This design was run with a modified .lib file in place of the original IHP SG13G2 PDK's. Gate delays, capacitances and power were changed (see the excerpt below), so these are not the results of the original IHP SG13G2. The PDK's .lef, .gds and wire RC files are unchanged.

<file path="src/rtl/riscv_trace_compressor_if.sv">
// Trace-in / packet-out bundle for the trace compressor.
// The core side drives trace__*, and the sink drives pkt_ready.
interface riscv_trace_compressor_if;
  logic        trace__instr_valid;
  logic [31:0] trace__instr_pc;
  logic [2:0]  trace__mode;
  logic        trace__branch_taken;
  logic [31:0] trace__branch_target;
  logic        trace__trap;
  logic        trace__ret;
  logic        trace__jalr;

  logic        pkt_valid;
  logic        pkt_ready;
  logic [1:0]  pkt_type;
  logic [7:0]  pkt_count;
  logic [2:0]  pkt_mode;
  logic [31:0] pkt_addr;

  modport slave (
    input  trace__instr_valid, trace__instr_pc, trace__mode, trace__branch_taken,
           trace__branch_target, trace__trap, trace__ret, trace__jalr, pkt_ready,
    output pkt_valid, pkt_type, pkt_count, pkt_mode, pkt_addr
  );

  modport master (
    output trace__instr_valid, trace__instr_pc, trace__mode, trace__branch_taken,
           trace__branch_target, trace__trap, trace__ret, trace__jalr, pkt_ready,
    input  pkt_valid, pkt_type, pkt_count, pkt_mode, pkt_addr
  );
endinterface

</file>
<file path="src/rtl/riscv_trace_compressor.sv">
// Compresses the retirement trace into discontinuity packets (SYNC/BRANCH/INDIRECT/TRAP)
// and queues them in a 4-entry FIFO toward the trace sink.
module riscv_trace_compressor (
  input  logic                            clk,
  input  logic                            reset,
  input  logic                            enable,
  riscv_trace_compressor_if.slave         trc,
  output logic                            overflow
);
  localparam logic [1:0] PKT_SYNC     = 2'd0;
  localparam logic [1:0] PKT_BRANCH   = 2'd1;
  localparam logic [1:0] PKT_INDIRECT = 2'd2;
  localparam logic [1:0] PKT_TRAP     = 2'd3;

  typedef struct packed {
    logic [1:0]  ptype;
    logic [7:0]  cnt;
    logic [2:0]  mode;
    logic [31:0] addr;
  } pkt_t;

  pkt_t       r_mem [4];
  logic [1:0] r_wr_ptr, r_rd_ptr;
  logic [2:0] r_occ;
  logic [7:0] r_count;
  logic       r_resync;
  logic       r_overflow;

  logic       w_consider, w_gen, w_valid, w_full, w_pop, w_push, w_drop, w_resync_nxt;
  logic [7:0] w_count_nxt, w_cnt_inc;
  pkt_t       w_pkt, w_head;

  assign w_consider = enable & trc.trace__instr_valid;
  assign w_cnt_inc  = r_count + 8'd1;

  // A pending resync swallows whatever the instruction does; its transfer becomes implicit.
  always_comb begin
    w_gen        = 1'b0;
    w_pkt        = '0;
    w_pkt.mode   = trc.trace__mode;
    w_count_nxt  = r_count;
    w_resync_nxt = r_resync;
    if (w_consider) begin
      if (r_resync) begin
        w_gen        = 1'b1;
        w_pkt.ptype  = PKT_SYNC;
        w_pkt.cnt    = r_count;
        w_pkt.addr   = trc.trace__instr_pc;
        w_count_nxt  = 8'd0;
        w_resync_nxt = 1'b0;
      end else if (trc.trace__trap) begin
        w_gen        = 1'b1;
        w_pkt.ptype  = PKT_TRAP;
        w_pkt.cnt    = w_cnt_inc;
        w_pkt.addr   = trc.trace__instr_pc;
        w_count_nxt  = 8'd0;
        w_resync_nxt = 1'b1;
      end else if (trc.trace__branch_taken) begin
        w_gen        = 1'b1;
        w_pkt.ptype  = (trc.trace__jalr | trc.trace__ret) ? PKT_INDIRECT : PKT_BRANCH;
        w_pkt.cnt    = w_cnt_inc;
        w_pkt.addr   = trc.trace__branch_target;
        w_count_nxt  = 8'd0;
      end else if (r_count == 8'hFF) begin
        w_gen        = 1'b1;
        w_pkt.ptype  = PKT_SYNC;
        w_pkt.cnt    = 8'hFF;
        w_pkt.addr   = trc.trace__instr_pc;
        w_count_nxt  = 8'd0;
      end else begin
        w_count_nxt  = w_cnt_inc;
      end
    end
  end

  assign w_valid = (r_occ != 3'd0);
  assign w_full  = (r_occ == 3'd4);
  assign w_pop   = w_valid & trc.pkt_ready;
  // A full FIFO still accepts when the head leaves in the same cycle.
  assign w_push  = w_gen & (~w_full | w_pop);
  assign w_drop  = w_gen & ~w_push;

  always_ff @(posedge clk) begin
    if (reset) begin
      r_wr_ptr   <= 2'd0;
      r_rd_ptr   <= 2'd0;
      r_occ      <= 3'd0;
      r_count    <= 8'd0;
      r_resync   <= 1'b1;
      r_overflow <= 1'b0;
    end else begin
      if (w_push) r_wr_ptr <= r_wr_ptr + 2'd1;
      if (w_pop)  r_rd_ptr <= r_rd_ptr + 2'd1;
      r_occ <= r_occ + {2'b00, w_push} - {2'b00, w_pop};
      if (!enable) begin
        r_count  <= 8'd0;
        r_resync <= 1'b1;
      end else if (w_drop) begin
        r_count    <= 8'd0;
        r_resync   <= 1'b1;
        r_overflow <= 1'b1;
      end else begin
        r_count  <= w_count_nxt;
        r_resync <= w_resync_nxt;
      end
    end
  end

  // Storage needs no reset: it is only observed through the occupancy-gated outputs.
  always_ff @(posedge clk) begin
    if (!reset && w_push) r_mem[r_wr_ptr] <= w_pkt;
  end

  assign w_head        = r_mem[r_rd_ptr];
  assign trc.pkt_valid = w_valid;
  assign trc.pkt_type  = w_valid ? w_head.ptype : 2'd0;
  assign trc.pkt_count = w_valid ? w_head.cnt   : 8'd0;
  assign trc.pkt_mode  = w_valid ? w_head.mode  : 3'd0;
  assign trc.pkt_addr  = w_valid ? w_head.addr  : 32'd0;
  assign overflow      = r_overflow;
endmodule
</file>
<file path="src/flat_wrapper.sv">
// flat-port wrapper written by rule: the top's interface ports become plain ports
module riscv_trace_compressor_flat 
  (clk, reset, enable, overflow, trc_trace__instr_valid, trc_trace__instr_pc, trc_trace__mode, trc_trace__branch_taken, trc_trace__branch_target, trc_trace__trap, trc_trace__ret, trc_trace__jalr, trc_pkt_ready, trc_pkt_valid, trc_pkt_type, trc_pkt_count, trc_pkt_mode, trc_pkt_addr);
  riscv_trace_compressor_if trc_i ();
  input  logic clk;
  input  logic reset;
  input  logic enable;
  output logic overflow;
  input wire logic [$bits(trc_i.trace__instr_valid)-1:0] trc_trace__instr_valid;
  input wire logic [$bits(trc_i.trace__instr_pc)-1:0] trc_trace__instr_pc;
  input wire logic [$bits(trc_i.trace__mode)-1:0] trc_trace__mode;
  input wire logic [$bits(trc_i.trace__branch_taken)-1:0] trc_trace__branch_taken;
  input wire logic [$bits(trc_i.trace__branch_target)-1:0] trc_trace__branch_target;
  input wire logic [$bits(trc_i.trace__trap)-1:0] trc_trace__trap;
  input wire logic [$bits(trc_i.trace__ret)-1:0] trc_trace__ret;
  input wire logic [$bits(trc_i.trace__jalr)-1:0] trc_trace__jalr;
  input wire logic [$bits(trc_i.pkt_ready)-1:0] trc_pkt_ready;
  output wire logic [$bits(trc_i.pkt_valid)-1:0] trc_pkt_valid;
  output wire logic [$bits(trc_i.pkt_type)-1:0] trc_pkt_type;
  output wire logic [$bits(trc_i.pkt_count)-1:0] trc_pkt_count;
  output wire logic [$bits(trc_i.pkt_mode)-1:0] trc_pkt_mode;
  output wire logic [$bits(trc_i.pkt_addr)-1:0] trc_pkt_addr;
  assign trc_i.trace__instr_valid = trc_trace__instr_valid;
  assign trc_i.trace__instr_pc = trc_trace__instr_pc;
  assign trc_i.trace__mode = trc_trace__mode;
  assign trc_i.trace__branch_taken = trc_trace__branch_taken;
  assign trc_i.trace__branch_target = trc_trace__branch_target;
  assign trc_i.trace__trap = trc_trace__trap;
  assign trc_i.trace__ret = trc_trace__ret;
  assign trc_i.trace__jalr = trc_trace__jalr;
  assign trc_i.pkt_ready = trc_pkt_ready;
  assign trc_pkt_valid = trc_i.pkt_valid;
  assign trc_pkt_type = trc_i.pkt_type;
  assign trc_pkt_count = trc_i.pkt_count;
  assign trc_pkt_mode = trc_i.pkt_mode;
  assign trc_pkt_addr = trc_i.pkt_addr;
  riscv_trace_compressor u_core (.clk(clk), .reset(reset), .enable(enable), .trc(trc_i), .overflow(overflow));
endmodule
</file>
<file path="config.mk">
export PLATFORM = ihp-sg13g2
export DESIGN_NAME = riscv_trace_compressor_flat
export DESIGN_NICKNAME = d
export VERILOG_FILES = /design/src/rtl/riscv_trace_compressor_if.sv /design/src/rtl/riscv_trace_compressor.sv /design/src/flat_wrapper.sv
export SDC_FILE = /design/constraint.sdc
export NUM_CORES = 1
export LEC_CHECK = 0
export ABC_AREA = 1
export BUFFER_PORTS_ARGS = -buffer_cell sg13g2_buf_4
export CAP_MARGIN = 20
export CORE_UTILIZATION = 48
export CTS_CLUSTER_DIAMETER = 100
export DETAILED_ROUTE_END_ITERATION = 8
export LIB_FILES = /design/modified/sg13g2_stdcell_typ_1p20V_25C.lib
export MAX_ROUTING_LAYER = Metal4
export PLACE_DENSITY_LB_ADDON = 0.2
export SETUP_SLACK_MARGIN = 0.4
export SLEW_MARGIN = 25
export SYNTH_ARGS = -nofsm -noshare
export SYNTH_HDL_FRONTEND = slang
export SYNTH_SLANG_ARGS = --single-unit
</file>
<file path="constraint.sdc">
create_clock -name clk -period 1.1 [get_ports clk]
set_input_delay 0.33 -clock clk [delete_from_list [all_inputs] [get_ports clk]]
set_output_delay 0.33 -clock clk [all_outputs]
set_load 0.01 [all_outputs]
</file>
<file path="ihp-sg13g2_excerpts/config.mk">
# Some lines of ihp-sg13g2/config.mk
# A value set with ?= is a default, which the design's own settings replace.
export DONT_USE_CELLS += \
sg13g2_lgcp_1 \
sg13g2_sighold \
sg13g2_slgcp_1 \
sg13g2_dfrbp_2
export IO_PLACER_V ?= Metal2
export IO_PLACER_H ?= Metal3
export CORE_MARGIN ?= 17.5
export PLACE_DENSITY ?= 0.65
export MIN_ROUTING_LAYER    ?= Metal2
export MAX_ROUTING_LAYER    ?= Metal5
</file>
<file path="ihp-sg13g2_excerpts/tech.lef">
# Some lines of ihp-sg13g2/lef/sg13g2_tech.lef
LAYER Metal1
  TYPE ROUTING ;
  DIRECTION HORIZONTAL ;
  PITCH 0.42 ;
  WIDTH 0.16 ;
END Metal1
LAYER Metal2
  TYPE ROUTING ;
  DIRECTION VERTICAL ;
  PITCH 0.48 ;
  WIDTH 0.20 ;
END Metal2
LAYER Metal3
  TYPE ROUTING ;
  DIRECTION HORIZONTAL ;
  PITCH 0.42 ;
  WIDTH 0.20 ;
END Metal3
LAYER Metal4
  TYPE ROUTING ;
  DIRECTION VERTICAL ;
  PITCH 0.48 ;
  WIDTH 0.20 ;
END Metal4
LAYER Metal5
  TYPE ROUTING ;
  DIRECTION HORIZONTAL ;
  PITCH 0.42 ;
  WIDTH 0.20 ;
END Metal5
# Some lines of ihp-sg13g2/lef/sg13g2_stdcell.lef
SITE CoreSite
  CLASS CORE ;
  SIZE 0.48 BY 3.78 ;
END CoreSite
</file>
<file path="ihp-sg13g2_excerpts/setRC.tcl">
# Some lines of ihp-sg13g2/setRC.tcl
# kohm/um and pF/um, for estimates until the routed wires are extracted.
set_layer_rc -layer Metal2 -resistance 2.53519E-03 -capacitance 1.69121E-04
set_layer_rc -layer Metal3 -resistance 1.54329E-03 -capacitance 1.82832E-04
set_layer_rc -layer Metal4 -resistance 6.31424E-04 -capacitance 1.66454E-04
set_layer_rc -layer Metal5 -resistance 6.84051E-04 -capacitance 8.57431E-05
set_wire_rc -signal -resistance 2.07259E-03 -capacitance 1.73072E-04
set_wire_rc -clock -resistance 2.48603E-03 -capacitance 1.44812E-04
</file>
<file path="ihp-sg13g2_excerpts/modified/cells.lib">
/* modified .lib: these are not the original PDK's values */
/* Excerpt of the modified library that the flow read. Cells: for some kinds of gate, the type with
   the most total area after synthesis (run 1). Some cells of the worst setup path after layout (run
   1) are included. Some of that path's arcs have their delay table, with only the index points near
   the path's slews and loads. Where several tables fit an arc's edges, the slowest sets its delay;
   tables that set no delay on this path are left out. Further tables are examples, with their first
   few index points only. Everything else is left out. */
/* /design/modified/sg13g2_stdcell_typ_1p20V_25C.lib (modified) */
library (sg13g2_stdcell_typ_1p20V_25C) {
  delay_model : table_lookup;
  capacitive_load_unit (1,pf);
  leakage_power_unit : "1pW";
  time_unit : "1ns";
  voltage_unit : "1V";
  nom_voltage : 1.2;
  power_lut_template (POWER_7x7ds1) {
    variable_1 : input_transition_time;
    variable_2 : total_output_net_capacitance;
  }
  lu_table_template (TIMING_DELAY_7x7ds1) {
    variable_1 : input_net_transition;
    variable_2 : total_output_net_capacitance;
  }
  power_lut_template (passive_POWER_7x1ds1) {
    variable_1 : input_transition_time;
  }
  cell (sg13g2_a21oi_1) {
    area : 9.072;
    cell_leakage_power : 95.0159;
    pin (Y) {
      direction : "output";
      function : "!((A1*A2)+B1)";
      max_capacitance : 0.3;
    }
    pin (A1) {
      direction : "input";
      capacitance : 0.00340573;
      rise_capacitance : 0.00337409;
      fall_capacitance : 0.00343737;
    }
    pin (A2) {
      direction : "input";
      capacitance : 0.00344592;
      rise_capacitance : 0.00349828;
      fall_capacitance : 0.00339357;
    }
    pin (B1) {
      direction : "input";
      capacitance : 0.00325247;
      rise_capacitance : 0.00333214;
      fall_capacitance : 0.0031728;
    }
  }
  cell (sg13g2_a21oi_2) {
    area : 14.5152;
    pin (Y) {
      direction : "output";
      function : "!((A1*A2)+B1)";
      max_capacitance : 0.6;
      timing () {
        related_pin : "B1";
        timing_sense : negative_unate;
        timing_type : combinational;
        when : "(A1 * !A2)";
        cell_rise (TIMING_DELAY_7x7ds1) {
          index_1 ("0.0186, 0.0966");
          index_2 ("0.001, 0.0468");
          values ( \
            "0.0381892, 0.168338", \
            "0.0627516, 0.201812" \
          );
        }
      }
    }
    pin (A1) {
      direction : "input";
      capacitance : 0.00656874;
      rise_capacitance : 0.00650666;
      fall_capacitance : 0.00663079;
    }
    pin (A2) {
      direction : "input";
      capacitance : 0.00687072;
      rise_capacitance : 0.00697364;
      fall_capacitance : 0.0067678;
    }
    pin (B1) {
      direction : "input";
      capacitance : 0.00637332;
      rise_capacitance : 0.00653326;
      fall_capacitance : 0.00621337;
    }
  }
  cell (sg13g2_and2_1) {
    area : 9.072;
    cell_leakage_power : 154.123;
    pin (X) {
      direction : "output";
      function : "(A*B)";
      max_capacitance : 0.3;
      timing () {
        related_pin : "A";
        timing_sense : positive_unate;
        timing_type : combinational;
        cell_rise (TIMING_DELAY_7x7ds1) {
          index_1 ("0.0186, 0.0966");
          index_2 ("0.001, 0.0234");
          values ( \
            "0.0543639, 0.110767", \
            "0.0807595, 0.137961" \
          );
        }
      }
    }
    pin (A) {
      direction : "input";
      capacitance : 0.00272054;
      rise_capacitance : 0.00272248;
      fall_capacitance : 0.00271859;
    }
    pin (B) {
      direction : "input";
      capacitance : 0.00271365;
      rise_capacitance : 0.00277077;
      fall_capacitance : 0.00265653;
    }
  }
  cell (sg13g2_buf_1) {
    area : 7.2576;
    pin (X) {
      direction : "output";
      function : "A";
      max_capacitance : 0.3;
      timing () {
        related_pin : "A";
        timing_sense : positive_unate;
        timing_type : combinational;
        cell_rise (TIMING_DELAY_7x7ds1) {
          index_1 ("0.0186, 0.0966");
          index_2 ("0.001, 0.0234");
          values ( \
            "0.0357846, 0.0830268", \
            "0.0597415, 0.107444" \
          );
        }
      }
    }
    pin (A) {
      direction : "input";
      capacitance : 0.00212759;
      rise_capacitance : 0.00215517;
      fall_capacitance : 0.00210001;
    }
  }
  cell (sg13g2_buf_2) {
    area : 9.072;
    pin (X) {
      direction : "output";
      function : "A";
      max_capacitance : 0.6;
      timing () {
        related_pin : "A";
        timing_sense : positive_unate;
        timing_type : combinational;
        cell_rise (TIMING_DELAY_7x7ds1) {
          index_1 ("0.0186, 0.0966, 0.174");
          index_2 ("0.001, 0.0468");
          values ( \
            "0.0403692, 0.0908654", \
            "0.067326, 0.118601", \
            "0.0847678, 0.137109" \
          );
        }
      }
    }
    pin (A) {
      direction : "input";
      capacitance : 0.0024621;
      rise_capacitance : 0.00250322;
      fall_capacitance : 0.00242099;
    }
  }
  cell (sg13g2_buf_8) {
    area : 23.5872;
    cell_leakage_power : 1184.5;
    pin (X) {
      direction : "output";
      function : "A";
      max_capacitance : 2.4;
      internal_power () {
        related_pin : "A";
        rise_power (POWER_7x7ds1) {
          index_1 ("0.0186, 0.0966");
          index_2 ("0.001, 0.1872");
          values ( \
            "0.0350607, 0.0390706", \
            "0.03437, 0.0371447" \
          );
        }
      }
    }
    pin (A) {
      direction : "input";
      capacitance : 0.00805183;
      rise_capacitance : 0.00818632;
      fall_capacitance : 0.00791736;
    }
  }
  cell (sg13g2_dfrbpq_1) {
    area : 48.9888;
    cell_leakage_power : 556.462;
    pin (Q) {
      direction : "output";
      function : "IQ";
      max_capacitance : 0.3;
    }
    pin (CLK) {
      direction : "input";
      capacitance : 0.00279738;
      rise_capacitance : 0.00299904;
      fall_capacitance : 0.0025621;
      internal_power () {
        rise_power (passive_POWER_7x1ds1) {
          index_1 ("0.0186, 0.0966");
          values ( \
            "0.00729089, 0.00703593" \
          );
        }
      }
    }
    pin (D) {
      direction : "input";
      capacitance : 0.00143382;
      rise_capacitance : 0.00142363;
      fall_capacitance : 0.00144402;
    }
    pin (RESET_B) {
      direction : "input";
      capacitance : 0.00513753;
      rise_capacitance : 0.00514756;
      fall_capacitance : 0.00512916;
    }
    ff (IQ,IQN) {
      clear : "RESET_B'";
      clocked_on : "CLK";
      next_state : "D";
    }
  }
  cell (sg13g2_dfrbpq_2) {
    area : 50.8032;
    pin (Q) {
      direction : "output";
      function : "IQ";
      max_capacitance : 0.6;
      timing () {
        related_pin : "CLK";
        timing_sense : non_unate;
        timing_type : rising_edge;
        cell_rise (TIMING_DELAY_7x7ds1) {
          index_1 ("0.0186, 0.0966");
          index_2 ("0.001, 0.0468");
          values ( \
            "0.145707, 0.208143", \
            "0.178374, 0.240803" \
          );
        }
      }
    }
    pin (CLK) {
      direction : "input";
      capacitance : 0.00280685;
      rise_capacitance : 0.00300886;
      fall_capacitance : 0.00257117;
    }
    pin (D) {
      direction : "input";
      capacitance : 0.00143751;
      rise_capacitance : 0.00142746;
      fall_capacitance : 0.00144757;
    }
    pin (RESET_B) {
      direction : "input";
      capacitance : 0.00518203;
      rise_capacitance : 0.00519249;
      fall_capacitance : 0.00517331;
    }
    ff (IQ,IQN) {
      clear : "RESET_B'";
      clocked_on : "CLK";
      next_state : "D";
    }
  }
  cell (sg13g2_inv_1) {
    area : 5.4432;
    cell_leakage_power : 65.5233;
    pin (Y) {
      direction : "output";
      function : "!(A)";
      max_capacitance : 0.3;
      timing () {
        related_pin : "A";
        timing_sense : negative_unate;
        timing_type : combinational;
        cell_rise (TIMING_DELAY_7x7ds1) {
          index_1 ("0.0186, 0.0966");
          index_2 ("0.001, 0.0234");
          values ( \
            "0.0166574, 0.0687665", \
            "0.0322651, 0.103177" \
          );
        }
      }
    }
    pin (A) {
      direction : "input";
      capacitance : 0.00349829;
      rise_capacitance : 0.00356142;
      fall_capacitance : 0.00343517;
    }
  }
  cell (sg13g2_nand3_1) {
    area : 9.072;
    cell_leakage_power : 93.2877;
    pin (Y) {
      direction : "output";
      function : "!(A*B*C)";
      max_capacitance : 0.3;
      timing () {
        related_pin : "A";
        timing_sense : negative_unate;
        timing_type : combinational;
        cell_rise (TIMING_DELAY_7x7ds1) {
          index_1 ("0.0186, 0.0966");
          index_2 ("0.001, 0.0234");
          values ( \
            "0.02485, 0.0867056", \
            "0.0478154, 0.128397" \
          );
        }
      }
    }
    pin (A) {
      direction : "input";
      capacitance : 0.00273578;
      rise_capacitance : 0.00276995;
      fall_capacitance : 0.00270161;
    }
    pin (B) {
      direction : "input";
      capacitance : 0.00285902;
      rise_capacitance : 0.00295916;
      fall_capacitance : 0.00275887;
    }
    pin (C) {
      direction : "input";
      capacitance : 0.00283021;
      rise_capacitance : 0.00294524;
      fall_capacitance : 0.00271519;
    }
  }
  cell (sg13g2_nor2_1) {
    area : 7.2576;
    cell_leakage_power : 95.362;
    pin (Y) {
      direction : "output";
      function : "!(A+B)";
      max_capacitance : 0.3;
      internal_power () {
        related_pin : "B";
        rise_power (POWER_7x7ds1) {
          index_1 ("0.0186, 0.0966, 0.174");
          index_2 ("0.001, 0.0234");
          values ( \
            "0.00120234, 0.00142722", \
            "0.00115744, 0.00129088", \
            "0.00124038, 0.00127898" \
          );
        }
      }
    }
    pin (A) {
      direction : "input";
      capacitance : 0.00319271;
      rise_capacitance : 0.00316279;
      fall_capacitance : 0.00322264;
    }
    pin (B) {
      direction : "input";
      capacitance : 0.00306501;
      rise_capacitance : 0.00314241;
      fall_capacitance : 0.00298761;
    }
  }
  cell (sg13g2_nor2_2) {
    area : 10.8864;
    pin (Y) {
      direction : "output";
      function : "!(A+B)";
      max_capacitance : 0.3;
      timing () {
        related_pin : "B";
        timing_sense : negative_unate;
        timing_type : combinational;
        cell_rise (TIMING_DELAY_7x7ds1) {
          index_1 ("0.0186, 0.0966");
          index_2 ("0.001, 0.0234");
          values ( \
            "0.0173941, 0.0556176", \
            "0.0288875, 0.0746155" \
          );
        }
      }
    }
    pin (A) {
      direction : "input";
      capacitance : 0.00609349;
      rise_capacitance : 0.00604548;
      fall_capacitance : 0.00614149;
    }
    pin (B) {
      direction : "input";
      capacitance : 0.00588454;
      rise_capacitance : 0.00603868;
      fall_capacitance : 0.00573039;
    }
  }
  cell (sg13g2_o21ai_1) {
    area : 9.072;
    cell_leakage_power : 138.038;
    pin (Y) {
      direction : "output";
      function : "!((A1+A2)*B1)";
      max_capacitance : 0.3;
      timing () {
        related_pin : "B1";
        timing_sense : negative_unate;
        timing_type : combinational;
        when : "(!A1 * A2)";
        cell_fall (TIMING_DELAY_7x7ds1) {
          index_1 ("0.0186, 0.0966");
          index_2 ("0.001, 0.0234, 0.039");
          values ( \
            "0.0195408, 0.0802694, 0.121398", \
            "0.032844, 0.105539, 0.147287" \
          );
        }
      }
    }
    pin (A1) {
      direction : "input";
      capacitance : 0.00333783;
      rise_capacitance : 0.00342954;
      fall_capacitance : 0.00324613;
    }
    pin (A2) {
      direction : "input";
      capacitance : 0.00330719;
      rise_capacitance : 0.00349226;
      fall_capacitance : 0.00312212;
    }
    pin (B1) {
      direction : "input";
      capacitance : 0.00317753;
      rise_capacitance : 0.00326662;
      fall_capacitance : 0.00308844;
    }
  }
  cell (sg13g2_tiehi) {
    area : 7.2576;
    cell_leakage_power : 81.8732;
    pin (L_HI) {
      direction : "output";
      function : "1";
    }
  }
  cell (sg13g2_xnor2_1) {
    area : 14.5152;
    cell_leakage_power : 208.401;
    pin (Y) {
      direction : "output";
      function : "!(A^B)";
      max_capacitance : 0.3;
      timing () {
        related_pin : "A";
        timing_sense : non_unate;
        timing_type : combinational;
        cell_rise (TIMING_DELAY_7x7ds1) {
          index_1 ("0.0186, 0.0966");
          index_2 ("0.001, 0.0234, 0.039");
          values ( \
            "0.0505884, 0.173366, 0.257003", \
            "0.0762022, 0.203282, 0.287257" \
          );
        }
      }
    }
    pin (A) {
      direction : "input";
      capacitance : 0.00618397;
      rise_capacitance : 0.00622048;
      fall_capacitance : 0.00614746;
    }
    pin (B) {
      direction : "input";
      capacitance : 0.00559714;
      rise_capacitance : 0.00562057;
      fall_capacitance : 0.00557371;
    }
  }
}
</file>
(results with the modified .lib)
## Yosys cells after proc, flatten, opt, wreduce, memory -nomap -nowiden

Memory sizes are Yosys's and may differ from the RTL's. A register that Yosys moved wholly into a read port is not among the register bits.
Index checks and enable logic that the tools add are counted.
W data, S select, Z words.

- Bits in registers: 17
- Bits in latches: 0
- Bits in writable memories: 180
- Bits in read-only memories: 0
- Bits of input ports: 76
- Output and inout port bits: 47
- Word-level logic and storage cells: 58
- Memories kept: 1

- $add $sub $neg: 5
- $mul: 0
- Div/mod/pow operators: 0
- Order comparisons: 0
- Equality and inequality tests: 2
- Shift operators: 0
- Mux-type cells: 30
- Bitwise logic cells: 9
- Reduce and logical (&&, ||, !) cells: 5

Memory list:

| name | words | width | rd ports | clocked after Yosys merged registers in | write ports | line | text |
|---|---|---|---|---|---|---|---|
| u_core.r_mem | 4 | 45 | 1 | 1 | 1 | riscv_trace_compressor.sv:22 | `pkt_t r_mem [4];` |

Operators with widths:

| cell | count |
|---|---|
| $mux W32 | 6 |
| $mux W8 | 6 |
| $mux W10 | 4 |
| $mux W1 | 9 |
| $add A8 B1 Y8 const B | 1 |
| $eq A8 B8 Y1 const B | 1 |
| $mux W2 | 4 |
| $add A2 B1 Y2 const B | 2 |
| $and A1 B1 Y1 | 4 |
| $add A3 B1 Y3 | 1 |
| $eq A3 B3 Y1 const B | 1 |
| $mux W3 | 1 |
| $not A1 Y1 | 3 |
| $reduce_bool A3 Y1 | 1 |
| $reduce_or A3 Y1 | 1 |
| $sub A3 B1 Y3 | 1 |
| $or A1 B1 Y1 | 2 |
| $reduce_and A2 Y1 | 1 |
| $logic_and A1 B1 Y1 | 1 |
| $logic_not A1 Y1 | 1 |

## Logic depth before layout (Yosys ltp)

Gate-level depths: netlist (run 1).

- Word-level depth: 10
- Depth in mapped cells: 15
- Gate-level depth less buffers: 11

## Worst setup path before layout (run 1)

OpenSTA, ideal clock, no wires.

- Path kind: flip-flop to flip-flop
- Start: register u_core.r_count[0]
- End: memory u_core.r_mem[2][43] (netlist name)
- Setup time: 0.099 ns
- Arrival time: 0.979 ns
- Data required time: 1.001 ns
- Setup slack: 0.022 ns
- Stages on the path, launching flop included: 15
- Path buffers: 3
- Period minus slack after synthesis: 1.078 ns
- Path through: dfrbpq_1 > buf_8 > nand2_2 > nor4_2 > nand2_2 > nor3_2 > nor2b_2 > nor3_2 > nand2_2 > nor3_2 > buf_8 > inv_16 > buf_16 > nor2_1 > nor2_1

- Longest elaborated chain between the ends: 10

Ends and longest elaborated chain:

| item | line | text |
|---|---|---|
| start, declared | riscv_trace_compressor.sv:25 | `logic [7:0] r_count;` |
| start signal, assigned | riscv_trace_compressor.sv:103 | `r_count <= w_count_nxt;` |
| $eq A8 B8 Y1 | riscv_trace_compressor.sv:64 | `end else if (r_count == 8'hFF) begin` |
| $mux W1 | riscv_trace_compressor.sv:64 |  |
| $mux W1 | riscv_trace_compressor.sv:58 | `end else if (trc.trace__branch_taken) begin` |
| $mux W1 | riscv_trace_compressor.sv:51 | `end else if (trc.trace__trap) begin` |
| $mux W1 | riscv_trace_compressor.sv:44 | `if (r_resync) begin` |
| $mux W1 | riscv_trace_compressor.sv:43 | `if (w_consider) begin` |
| $and A1 B1 Y1 | riscv_trace_compressor.sv:80 | `assign w_push = w_gen & (~w_full \| w_pop);` |
| $logic_and A1 B1 Y1 | riscv_trace_compressor.sv:111 | `if (!reset && w_push) r_mem[r_wr_ptr] <= w_pkt;` |
| $mux W1 | riscv_trace_compressor.sv:111 |  |
| $mux W1 (not written as such) | riscv_trace_compressor.sv:111 |  |
| end, declared | riscv_trace_compressor.sv:22 |  |

No other way between the ends.

## Use of the excerpt's cells after synthesis (run 1)

Instances and area:

| cell | count | area (um^2) |
|---|---|---|
| dfrbpq_1 | 199 | 9748.8 |
| nor2_1 | 770 | 5588.4 |
| buf_8 | 23 | 542.5 |
| o21ai_1 | 56 | 508.0 |
| a21oi_1 | 55 | 499.0 |
| inv_1 | 78 | 424.6 |
| buf_1 | 53 | 384.7 |
| nand3_1 | 33 | 299.4 |
| nor2_2 | 10 | 108.9 |
| xnor2_1 | 4 | 58.1 |
| buf_2 | 4 | 36.3 |
| a21oi_2 | 1 | 14.5 |
| and2_1 | 1 | 9.1 |
| tiehi | 1 | 7.3 |
| other types (15) | 187 | 2131.7 |
| total | 1475 | 20360.9 |

## Slew, load and delay along the final worst setup path (run 1)

Loads are pin plus wire capacitance. Wire resistance can move a delay away from a plain table lookup.

- Path kind: flip-flop to output port
- Clock arrival at the launching flip-flop: 0.2517 ns

Arcs:

| cell | pins | transitions | wire delay to the input (ns) | input slew (ns) | fanout | load (pF) | cell delay (ns) | output arrival (ns) |
|---|---|---|---|---|---|---|---|---|
| dfrbpq_2 | CLK -> Q | rise -> rise | 0.0000 | 0.0227 | 1 | 0.0115 | 0.1617 | 0.4134 |
| buf_8 | A -> X | rise -> rise | 0.0002 | 0.0325 | 5 | 0.0765 | 0.0639 | 0.4774 |
| buf_1 | A -> X | rise -> rise | 0.0049 | 0.0376 | 2 | 0.0117 | 0.0641 | 0.5464 |
| buf_2 | A -> X | rise -> rise | 0.0002 | 0.0403 | 1 | 0.0121 | 0.0601 | 0.6067 |
| buf_8 | A -> X | rise -> rise | 0.0002 | 0.0260 | 8 | 0.0485 | 0.0556 | 0.6626 |
| o21ai_1 | B1 -> Y | rise -> fall | 0.0015 | 0.0263 | 1 | 0.0112 | 0.0489 | 0.7130 |
| a21oi_2 | B1 -> Y | fall -> rise | 0.0002 | 0.0542 | 1 | 0.0120 | 0.0816 | 0.7948 |
| nor2_2 | B -> Y | rise -> fall | 0.0002 | 0.0736 | 1 | 0.0112 | 0.0292 | 0.8242 |
| nor2_2 | B -> Y | fall -> rise | 0.0003 | 0.0200 | 1 | 0.0155 | 0.0423 | 0.8668 |
| buf_8 | A -> X | rise -> rise | 0.0003 | 0.0450 | 1 | 0.0180 | 0.0542 | 0.9213 |

- Arrival time: 0.9218 ns
- Data required time: 0.7700 ns
- Setup slack: -0.1518 ns

(results with the modified .lib)
==> results.yml, run 1 <==
synth:
  synthTopCellsByArea: "dfrbpq_1, nor2_1, nor2b_1"
  synth_top_area_cell: "dfrbpq_1"
  yosysWarnings: 1
  yosysSeqAreaShare_pct: 47.88
  syn_inst: 1475
  synth_top_area_share_pct: 47.88
  synth_seq_cells: 199
  synth_area_mm2: 0.02036
  ys_types: 29
  syn_area_per_cell_um2: 13.80
timing:
  hold_violations: 0
  rsz0062_at_grt: "yes"
  fin_hold_ws_ns: 0.1919
  drv_fanout: 1
  finalSetupViolCount: 225
  slew_headroom_pct: 92.18
  final.setup_skew_ns: 0.007446
  maxSlewViolCount: 0
  setup_tns_ns: -10.93
  tightestPinTransition_ns: 0.1962
  max_freq_mhz: 798.8
  period_needed_ns: 1.252
  fin_crit_sh_pct: 113.8
  fin_ws_ns: -0.1519
status:
  violations: "max-fanout violations, negative setup slack"
  status: "finished with violations"
routing:
  drt_wl_total_um: 55310
  drc_errors: 0
  final_antenna_net_count: 0
  metal4_length_um: 3590
  route.metal3.wl_um: 20570
  dr.pass1.iters: 5
  wl_per_cell_um: 26.71
  vias_per_cell: 5.449
  via_count: 11290
  drt-metal2-wl_um: 31150
  dr.first_iter.drc_count: 915
global_route:
  grt_pass1_vias: 11390
  grt_max_degree: 17
  grt_pass1_wl_um: 78540
  antenna_found_initial: 0
  grt_use_total_pct: 15.97
  grt-ovfl-total: 0
clock_network:
  cts_hold_buffers: 0
  clkLatencyLatePin_ns: 0.26
  cts_made_buffers: 49
  numClockSinks: 199
  clockRootBuffer: "buf_8"
  cts_tree: "built"
  clockBufferDepth: 3
  path_clk_slew_ns: 0.02
  cts_max_level: 5
setup_path:
  critical_path_class: "reg2out"
  reg2reg_to: "u_core.r_mem[0][37]"
  critPathArrivalTime_ns: 0.92
  regToRegStartpoint: "u_core.r_count[1]"
  r2r_cells: 15
  start_kind: "register"
  end_kind: "primary output"
  cp.required_ns: 0.77
  r2r_slack_ns: -0.08
  cp_max_fo: 8
floorplan:
  ios: 123
  core-area_mm2: 0.04193
  fp-row-count: 54
  n_tap_cell: 0
  start_util_pct: 48.55
  die_h_um: 241.0
  die_area_mm2: 0.05806
  die_w_um: 241.0
placed_design:
  gp_congestion: 0.6670
  dpl.hpwl_um: 34110
  dp.cells: 1931
  place_ws_ns: -0.03245
  io_buffers: 122
min_path:
  hold_end: "u_core.r_wr_ptr[1]"
  hold_class: "in2reg"
  hold_depth: 2
  hold_start: "reset"
cells_and_area:
  diodes: 0
  mostFrequentLayoutCell: "nor2_1"
  regArea_mm2: 0.009767
  multi_input_area_mm2: 0.01059
  final_layout_size_suffix_gt1_share_pct: 43.99
  fin_cells: 2071
  mostFrequentLayoutCells: "nor2_1, nor2_2, tiehi, dfrbpq_1, buf_8"
  num-fill-cells: 1508
  fin_util_pct: 78.91
  nNetsFinal: 2142
  area_delta_synth_final_pct: 62.51
pwr:
  ir_drop_mv: 9.122
  leakagePower_uw: 1.372
  power_density_mw_per_mm2: 723.9
run:
  drv_cap: 0
[worst max-delay path, stage by stage (launching register included)]
cell and delay [ns]:
dfrbpq_2 0.16, buf_8 0.06, buf_1 0.06, buf_2 0.06, buf_8 0.06, o21ai_1 0.05
a21oi_2 0.08, nor2_2 0.03, nor2_2 0.04, buf_8 0.05
[repair_timing]
action	CTS	global route
setup endpoints to repair	244	244
setup buffers	49	35
pin swaps	102	94
gates resized for setup	417	191
[per-stage QoR]
stage	total power [uW]	cell area, um^2
after floorplan	12300	23600
after global placement	14270	25950
after detailed placement	14450	25950
after CTS	22660	31320
after global routing	25070	33090
final	23950	33090
[cells by family (layout without fill, tap and decap cells)]
kind of cell / after synthesis / count (layout) / synth area share (%)
simple gates: 977 / 977 / 36.97
flops: 199 / 199 / 47.88
buf+inv: 173 / 571 / 9.294
compound gates: 119 / 119 / 5.390
xor+xnor: 6 / 6 / 0.4277
other cells: 1 / 199 / 0.03564
[per-layer routing]
metal   up-vias  GRT usage (%)  part of all wire, %
Metal5        -              -                    0
Metal4        0         0.2940                  6.5
Metal3      418          16.46                   37
Metal2     5142          31.02                   56
Metal1     5725              -                    -
[synthesized netlist by cell type]
cell	instances
nand2_2	4
nor2b_2	2
nor2b_1	74
a21oi_1	55
inv_16	2
nor3_2	5
dfrbpq_1	199
buf_1	53
and2_1	1
nor2_2	10
xnor2_1	4
buf_8	23
inv_1	78
nand3_1	33
nor3_1	63
tiehi	1
buf_16	8
inv_8	1
nand2b_1	3
xor2_1	2
a21oi_2	1
buf_4	3
buf_2	4
nand2_1	11
nor2_1	770
a22oi_1	7
o21ai_1	56
inv_4	1
nor4_2	1
[power by group]
part,internal [uW],switching (uW)
Combinational,4280,4160
Clock,4210,2320
Sequential,8130,858
[final cells by class]
type                    instances  share of cell area, %
tie cells                     199                  4.365
flip-flops and latches        199                  29.52
multi-input cells            1102                  32.01
inverters                      82                  1.870
clock buffers                  56                  4.738
repair buffers                433                  27.50
[state kept, by name, summed over array words and instances, names as in the netlist, named ones only]
name,count
u_core.r_count,8
u_core.overflow,1
u_core.r_rd_ptr,2
u_core.r_resync,1
u_core.r_occ,3
u_core.r_wr_ptr,2
u_core.r_mem,180
[worst max-delay path by stage]
stage / startpoint / slack (ns) / cells after the start / endpoint
global placement: trc_trace__trap / -0.004 / 12 / u_core.r_mem[0][29]
global route: register / -0.21 / 9 / trc_pkt_addr[18]
CTS: register / -0.12 / 8 / trc_pkt_type[0]
detailed placement: trc_trace__trap / -0.03 / 12 / u_core.r_mem[0][25]
finish: register / -0.15 / 9 / trc_pkt_addr[18]
floorplan: u_core.r_count[0] / 0.02 / 14 / u_core.r_mem[2][43]
Power figures use the tool's default switching activity.
==> inputs of run 2 (changes only) <==
--- a/config.mk
+++ b/config.mk
@@ -15,6 +15,7 @@
 export MAX_ROUTING_LAYER = Metal4
 export PLACE_DENSITY_LB_ADDON = 0.2
 export SETUP_SLACK_MARGIN = 0.4
+export SKIP_LAST_GASP = 1
 export SLEW_MARGIN = 25
 export SYNTH_ARGS = -nofsm -noshare
 export SYNTH_HDL_FRONTEND = slang
(results with the modified .lib)
==> results.yml, run 2 (synthesis gave the netlist of run 1 again) <==
status:
  status: "finished with violations"
  violations: "max-fanout violations, negative setup slack"
clock_network:
  numClockSinks: 199
  cts_max_level: 5
  cts_made_buffers: 49
  cts_hold_buffers: 0
  cts_tree: "built"
  clockBufferDepth: 3
  clkLatencyLatePin_ns: 0.26
  path_clk_slew_ns: 0.02
  clockRootBuffer: "buf_8"
setup_path:
  cp_max_fo: 8
  start_kind: "register"
  critPathArrivalTime_ns: 0.91
  regToRegStartpoint: "u_core.r_count[1]"
  end_kind: "primary output"
  cp.depth: 7
  worstPathCellList: "buf_16 > buf_8 > o21ai_1 > a21oi_2 > nor2_2 > nor2_2 > buf_4"
  max_stage_delay_ns: 0.18
  critical_path_class: "reg2out"
  r2r_slack_ns: -0.06
  cp_slowest_cell: "dfrbpq_2"
  worst-path-buf-inv: 3
  cp_top_family: "buffers and inverters"
  r2r_cells: 15
  cp_common_cell: "nor2_2"
  cp.required_ns: 0.77
timing:
  max_freq_mhz: 805.4
  tightestPinTransition_ns: 0.2026
  slew_headroom_pct: 91.92
  maxSlewViolCount: 0
  fin_ws_ns: -0.1416
  setup_tns_ns: -7.510
  final.setup_skew_ns: 0.006709
  fin_crit_sh_pct: 112.9
  hold_violations: 0
  drv_fanout: 1
  period_needed_ns: 1.242
  finalSetupViolCount: 189
  rsz0062_at_grt: "yes"
  fin_hold_ws_ns: 0.1964
placed_design:
  dp.cells: 1931
  io_buffers: 122
  gp_congestion: 0.6670
  dpl.hpwl_um: 34110
floorplan:
  n_tap_cell: 0
  die_area_mm2: 0.05806
  die_h_um: 241.0
  core-area_mm2: 0.04193
  start_util_pct: 48.55
  ios: 123
  fp-row-count: 54
  die_w_um: 241.0
routing:
  vias_per_cell: 5.434
  final_antenna_net_count: 0
  dr.pass1.iters: 4
  dr.first_iter.drc_count: 753
  drc_errors: 0
  via_count: 11220
  drt_wl_total_um: 54030
  wl_per_cell_um: 26.18
cells_and_area:
  regArea_mm2: 0.009767
  mostFrequentLayoutCell: "nor2_1"
  nNetsFinal: 2135
  area_delta_synth_final_pct: 61.18
  num-fill-cells: 1545
  multi_input_area_mm2: 0.01062
  top_regs: "u_core.r_mem x180, u_core.r_count x8, u_core.r_occ x3"
  top_register: "u_core.r_mem"
  final_layout_size_suffix_gt1_share_pct: 44.14
  diodes: 0
  mostFrequentLayoutCells: "nor2_1, nor2_2, tiehi, dfrbpq_1, buf_8"
  fin_cells: 2064
  largest_register_ff_count: 180
global_route:
  grt_use_total_pct: 15.82
  antenna_found_initial: 0
  grt_max_degree: 17
  grt_pass1_wl_um: 78080
  grt_pass1_vias: 11420
  grt-ovfl-total: 0
min_path:
  hold_start: "reset"
  hold_class: "in2reg"
  hold_depth: 2
pwr:
  total_power_uw: 23620
  leakagePower_uw: 1.378
  ir_drop_mv: 14.91
  power_density_mw_per_mm2: 719.6
run:
  drv_cap: 0
==> run 2: per-stage QoR <==
step / utilization (%) / setup WS (ns) / area (um^2)
final: 78.26 / -0.1416 / 32820
after global placement: 61.88 / -0.003955 / 25950
after floorplan: - / 0.02235 / 23600
after global routing: 78.26 / -0.1892 / 32820
after detailed placement: 61.88 / -0.03245 / 25950
after CTS: 74.13 / -0.1194 / 31080
==> run 2: path summary, 6_finish.rpt <==
path | to
setup reg to reg | u_core.r_mem[1][18]
hold / removal | u_core.r_wr_ptr[1]
setup / recovery | trc_pkt_addr[1]
hold reg to reg | u_core.r_mem[2][32]
==> run 2: power breakdown <==
| group | internal (uW) | total (uW) | switching [uW] |
|---|---|---|---|
| Combinational | 4050 | 8140 | 4090 |
| Sequential | 8130 | 8980 | 847 |
| Clock | 4210 | 6490 | 2290 |
| Total | 16400 | 23600 | 7220 |
==> run 2: final cells by class <==
class | count | area share (%)
clock buffers | 56 | 4.777
inverters | 82 | 1.885
multi-input cells | 1102 | 32.36
flip-flops and latches | 199 | 29.76
tie cells | 199 | 4.401
repair buffers | 426 | 26.81
==> run 2: layer usage <==
layer | wire length, um | global-route usage, % | up-vias
Metal5 | 0 | - | -
Metal4 | 2512 | 0.3769 | 0
Metal3 | 20430 | 16.45 | 381
Metal2 | 31090 | 30.45 | 5113
Metal1 | - | - | 5721
==> run 2: worst reg2reg max path: cells and delay by family, from the launching register on <==
kind	cells	stage delay, ns
and+or+nand+nor	10	0.58
buffers and inverters	5	0.32
DFF	1	0.16
==> run 2: what timing repair did <==
item / in CTS / in global routing
setup endpoints to repair: 244 / 244
setup buffers: 49 / 28
resized for setup: 388 / 202
pin swaps: 100 / 88
==> inputs of run 3 (changes only) <==
--- a/config.mk
+++ b/config.mk
@@ -9,11 +9,12 @@
 export BUFFER_PORTS_ARGS = -buffer_cell sg13g2_buf_4
 export CAP_MARGIN = 20
 export CORE_UTILIZATION = 48
+export CTS_BUF_LIST = sg13g2_buf_8
 export CTS_CLUSTER_DIAMETER = 100
 export DETAILED_ROUTE_END_ITERATION = 8
 export LIB_FILES = /design/modified/sg13g2_stdcell_typ_1p20V_25C.lib
 export MAX_ROUTING_LAYER = Metal4
-export PLACE_DENSITY_LB_ADDON = 0.2
+export PLACE_DENSITY_LB_ADDON = 0.1
 export SETUP_SLACK_MARGIN = 0.4
 export SKIP_LAST_GASP = 1
 export SLEW_MARGIN = 25
(results with the modified .lib)
==> results.yml, run 3 (synthesis gave the netlist of run 1 again) <==
setup_path:
  start_kind: "register"
  cp_max_fo: 7
  critPathArrivalTime_ns: 0.86
  end_kind: "primary output"
  critical_path_class: "reg2out"
  regToRegStartpoint: "u_core.r_count[3]"
  cp.required_ns: 0.77
routing:
  drt_wl_total_um: 49280
  dr.first_iter.drc_count: 603
  vias_per_cell: 5.182
  drc_errors: 0
  wl_per_cell_um: 24.06
  via_count: 10610
  final_antenna_net_count: 0
  dr.pass1.iters: 4
cells_and_area:
  num-fill-cells: 1724
  mostFrequentLayoutCell: "nor2_2"
  final_layout_size_suffix_gt1_share_pct: 43.60
  nNetsFinal: 2119
  mostFrequentLayoutCells: "nor2_2, nor2_1, tiehi, dfrbpq_1, buf_8"
  fin_cells: 2048
  multi_input_area_mm2: 0.01063
  diodes: 0
  area_delta_synth_final_pct: 56.07
  regArea_mm2: 0.009765
  largest_register_ff_count: 180
  top_regs: "u_core.r_mem x180, u_core.r_count x8, u_core.r_occ x3"
  top_register: "u_core.r_mem"
timing:
  period_needed_ns: 1.185
  maxSlewViolCount: 0
  tightestPinTransition_ns: 0.1768
  hold_violations: 0
  fin_ws_ns: -0.08531
  rsz0062_at_grt: "yes"
  setup_tns_ns: -1.353
  final.setup_skew_ns: 0.006472
  drv_fanout: 1
  max_freq_mhz: 843.7
  fin_crit_sh_pct: 107.8
  finalSetupViolCount: 43
  slew_headroom_pct: 92.95
min_path:
  hold_class: "reg2reg"
  hold_start: "u_core.r_mem[3][15]"
pwr:
  leakagePower_uw: 1.391
  total_power_uw: 21700
  switching_share_pct: 30.87
  seq_power_share_pct: 41.0
  p_switching_uw: 6698
  p_int_uw: 15000
  pwr-share-clk_pct: 23.9
  ir_drop_mv: 14.32
  combPwrFrac_pct: 35.0
  power_density_mw_per_mm2: 682.9
global_route:
  grt_use_total_pct: 14.88
  grt_busiest_layer: "Metal2"
  use_metal4_pct: 0.1131
  grt-ovfl-total: 0
  grt_pass1_vias: 10980
  grt_pass1_wl_um: 73200
  antenna_found_initial: 0
  grt_max_degree: 17
  metal2_usage_pct: 26.93
  grt_util_metal3_pct: 17.01
clock_network:
  cts_hold_buffers: 0
  path_clk_slew_ns: 0.02
  clockBufferDepth: 3
  clockRootBuffer: "buf_8"
  cts_tree: "built"
  numClockSinks: 199
  cts_max_level: 5
  clkLatencyLatePin_ns: 0.21
  cts_made_buffers: 49
floorplan:
  core-area_mm2: 0.04193
  die_w_um: 241.0
  ios: 123
  die_h_um: 241.0
  n_tap_cell: 0
  die_area_mm2: 0.05806
  fp-row-count: 54
  start_util_pct: 48.55
status:
  status: "finished with violations"
  violations: "max-fanout violations, negative setup slack"
placed_design:
  io_buffers: 122
  dp.cells: 1912
  dpl.hpwl_um: 34540
  gp_congestion: 0.6669
run:
  drv_cap: 0
[run 3: cell count changes in the layout (fill, tap and decap cells not counted), sizes merged]
cell	before	now
buf	482	459
inv	82	89
[run 3: layout make-up]
cell class                 instances  share of cell area [%]
sequential                       199                   30.73
tie                              199                   4.545
clock buffer                      49                   3.637
multi-input combinational       1102                   33.44
timing repair buffer             410                   25.75
clock inverter                     7                  0.1199
inverter                          82                   1.781
[run 3: worst paths after layout]
path	endpoint	slack [ns]	cells after the start
worst min-delay path	u_core.r_mem[3][15]	0.23	2
worst max-delay path	trc_pkt_addr[8]	-0.09	8
worst min register to register	u_core.r_mem[3][15]	0.23	2
worst max register to register	u_core.r_wr_ptr[1]	0	16
[run 3: power groups by stage]
stage               combinational (uW)  sequential [uW]  clock, uW
global route                      8260             9030       5540
global placement                  5530             8810          0
detailed placement                5650             8840          0
CTS                               7020             8840       5210
floorplan                         3680             8610          0
finish                            7600             8910       5190
[run 3: repair_timing]
action / in CTS / in global routing
resized for setup: 350 / 207
pin swaps: 121 / 94
endpoints found under the setup margin: 242 / 244
setup buffers: 49 / 31
[run 3: per-stage QoR]
step	utilization, %	setup WS (ns)	hold WS [ns]	cell area [um^2]
after floorplan	-	0.02235	0.2152	23600
after global placement	61.73	0.004078	0.2219	25890
after detailed placement	61.73	-0.002209	0.2232	25890
after CTS	71.89	-0.07385	0.2180	30150
after global routing	75.78	-0.1623	0.2070	31780
final	75.78	-0.08531	0.2258	31780
[run 3: critical path: stages, from the launching register on]
cell and delay [ns]:
dfrbpq_2 0.18, buf_8 0.07, buf_1 0.07, buf_4 0.08, nor2_1 0.03, nor3_1 0.09
nor2_2 0.04, nor2_2 0.04, buf_8 0.05
[run 3: per-layer routing]
layer	share of wire (%)	routed length, um
Metal5	0	0
Metal4	2.1	1045
Metal3	42	20550
Metal2	56	27680
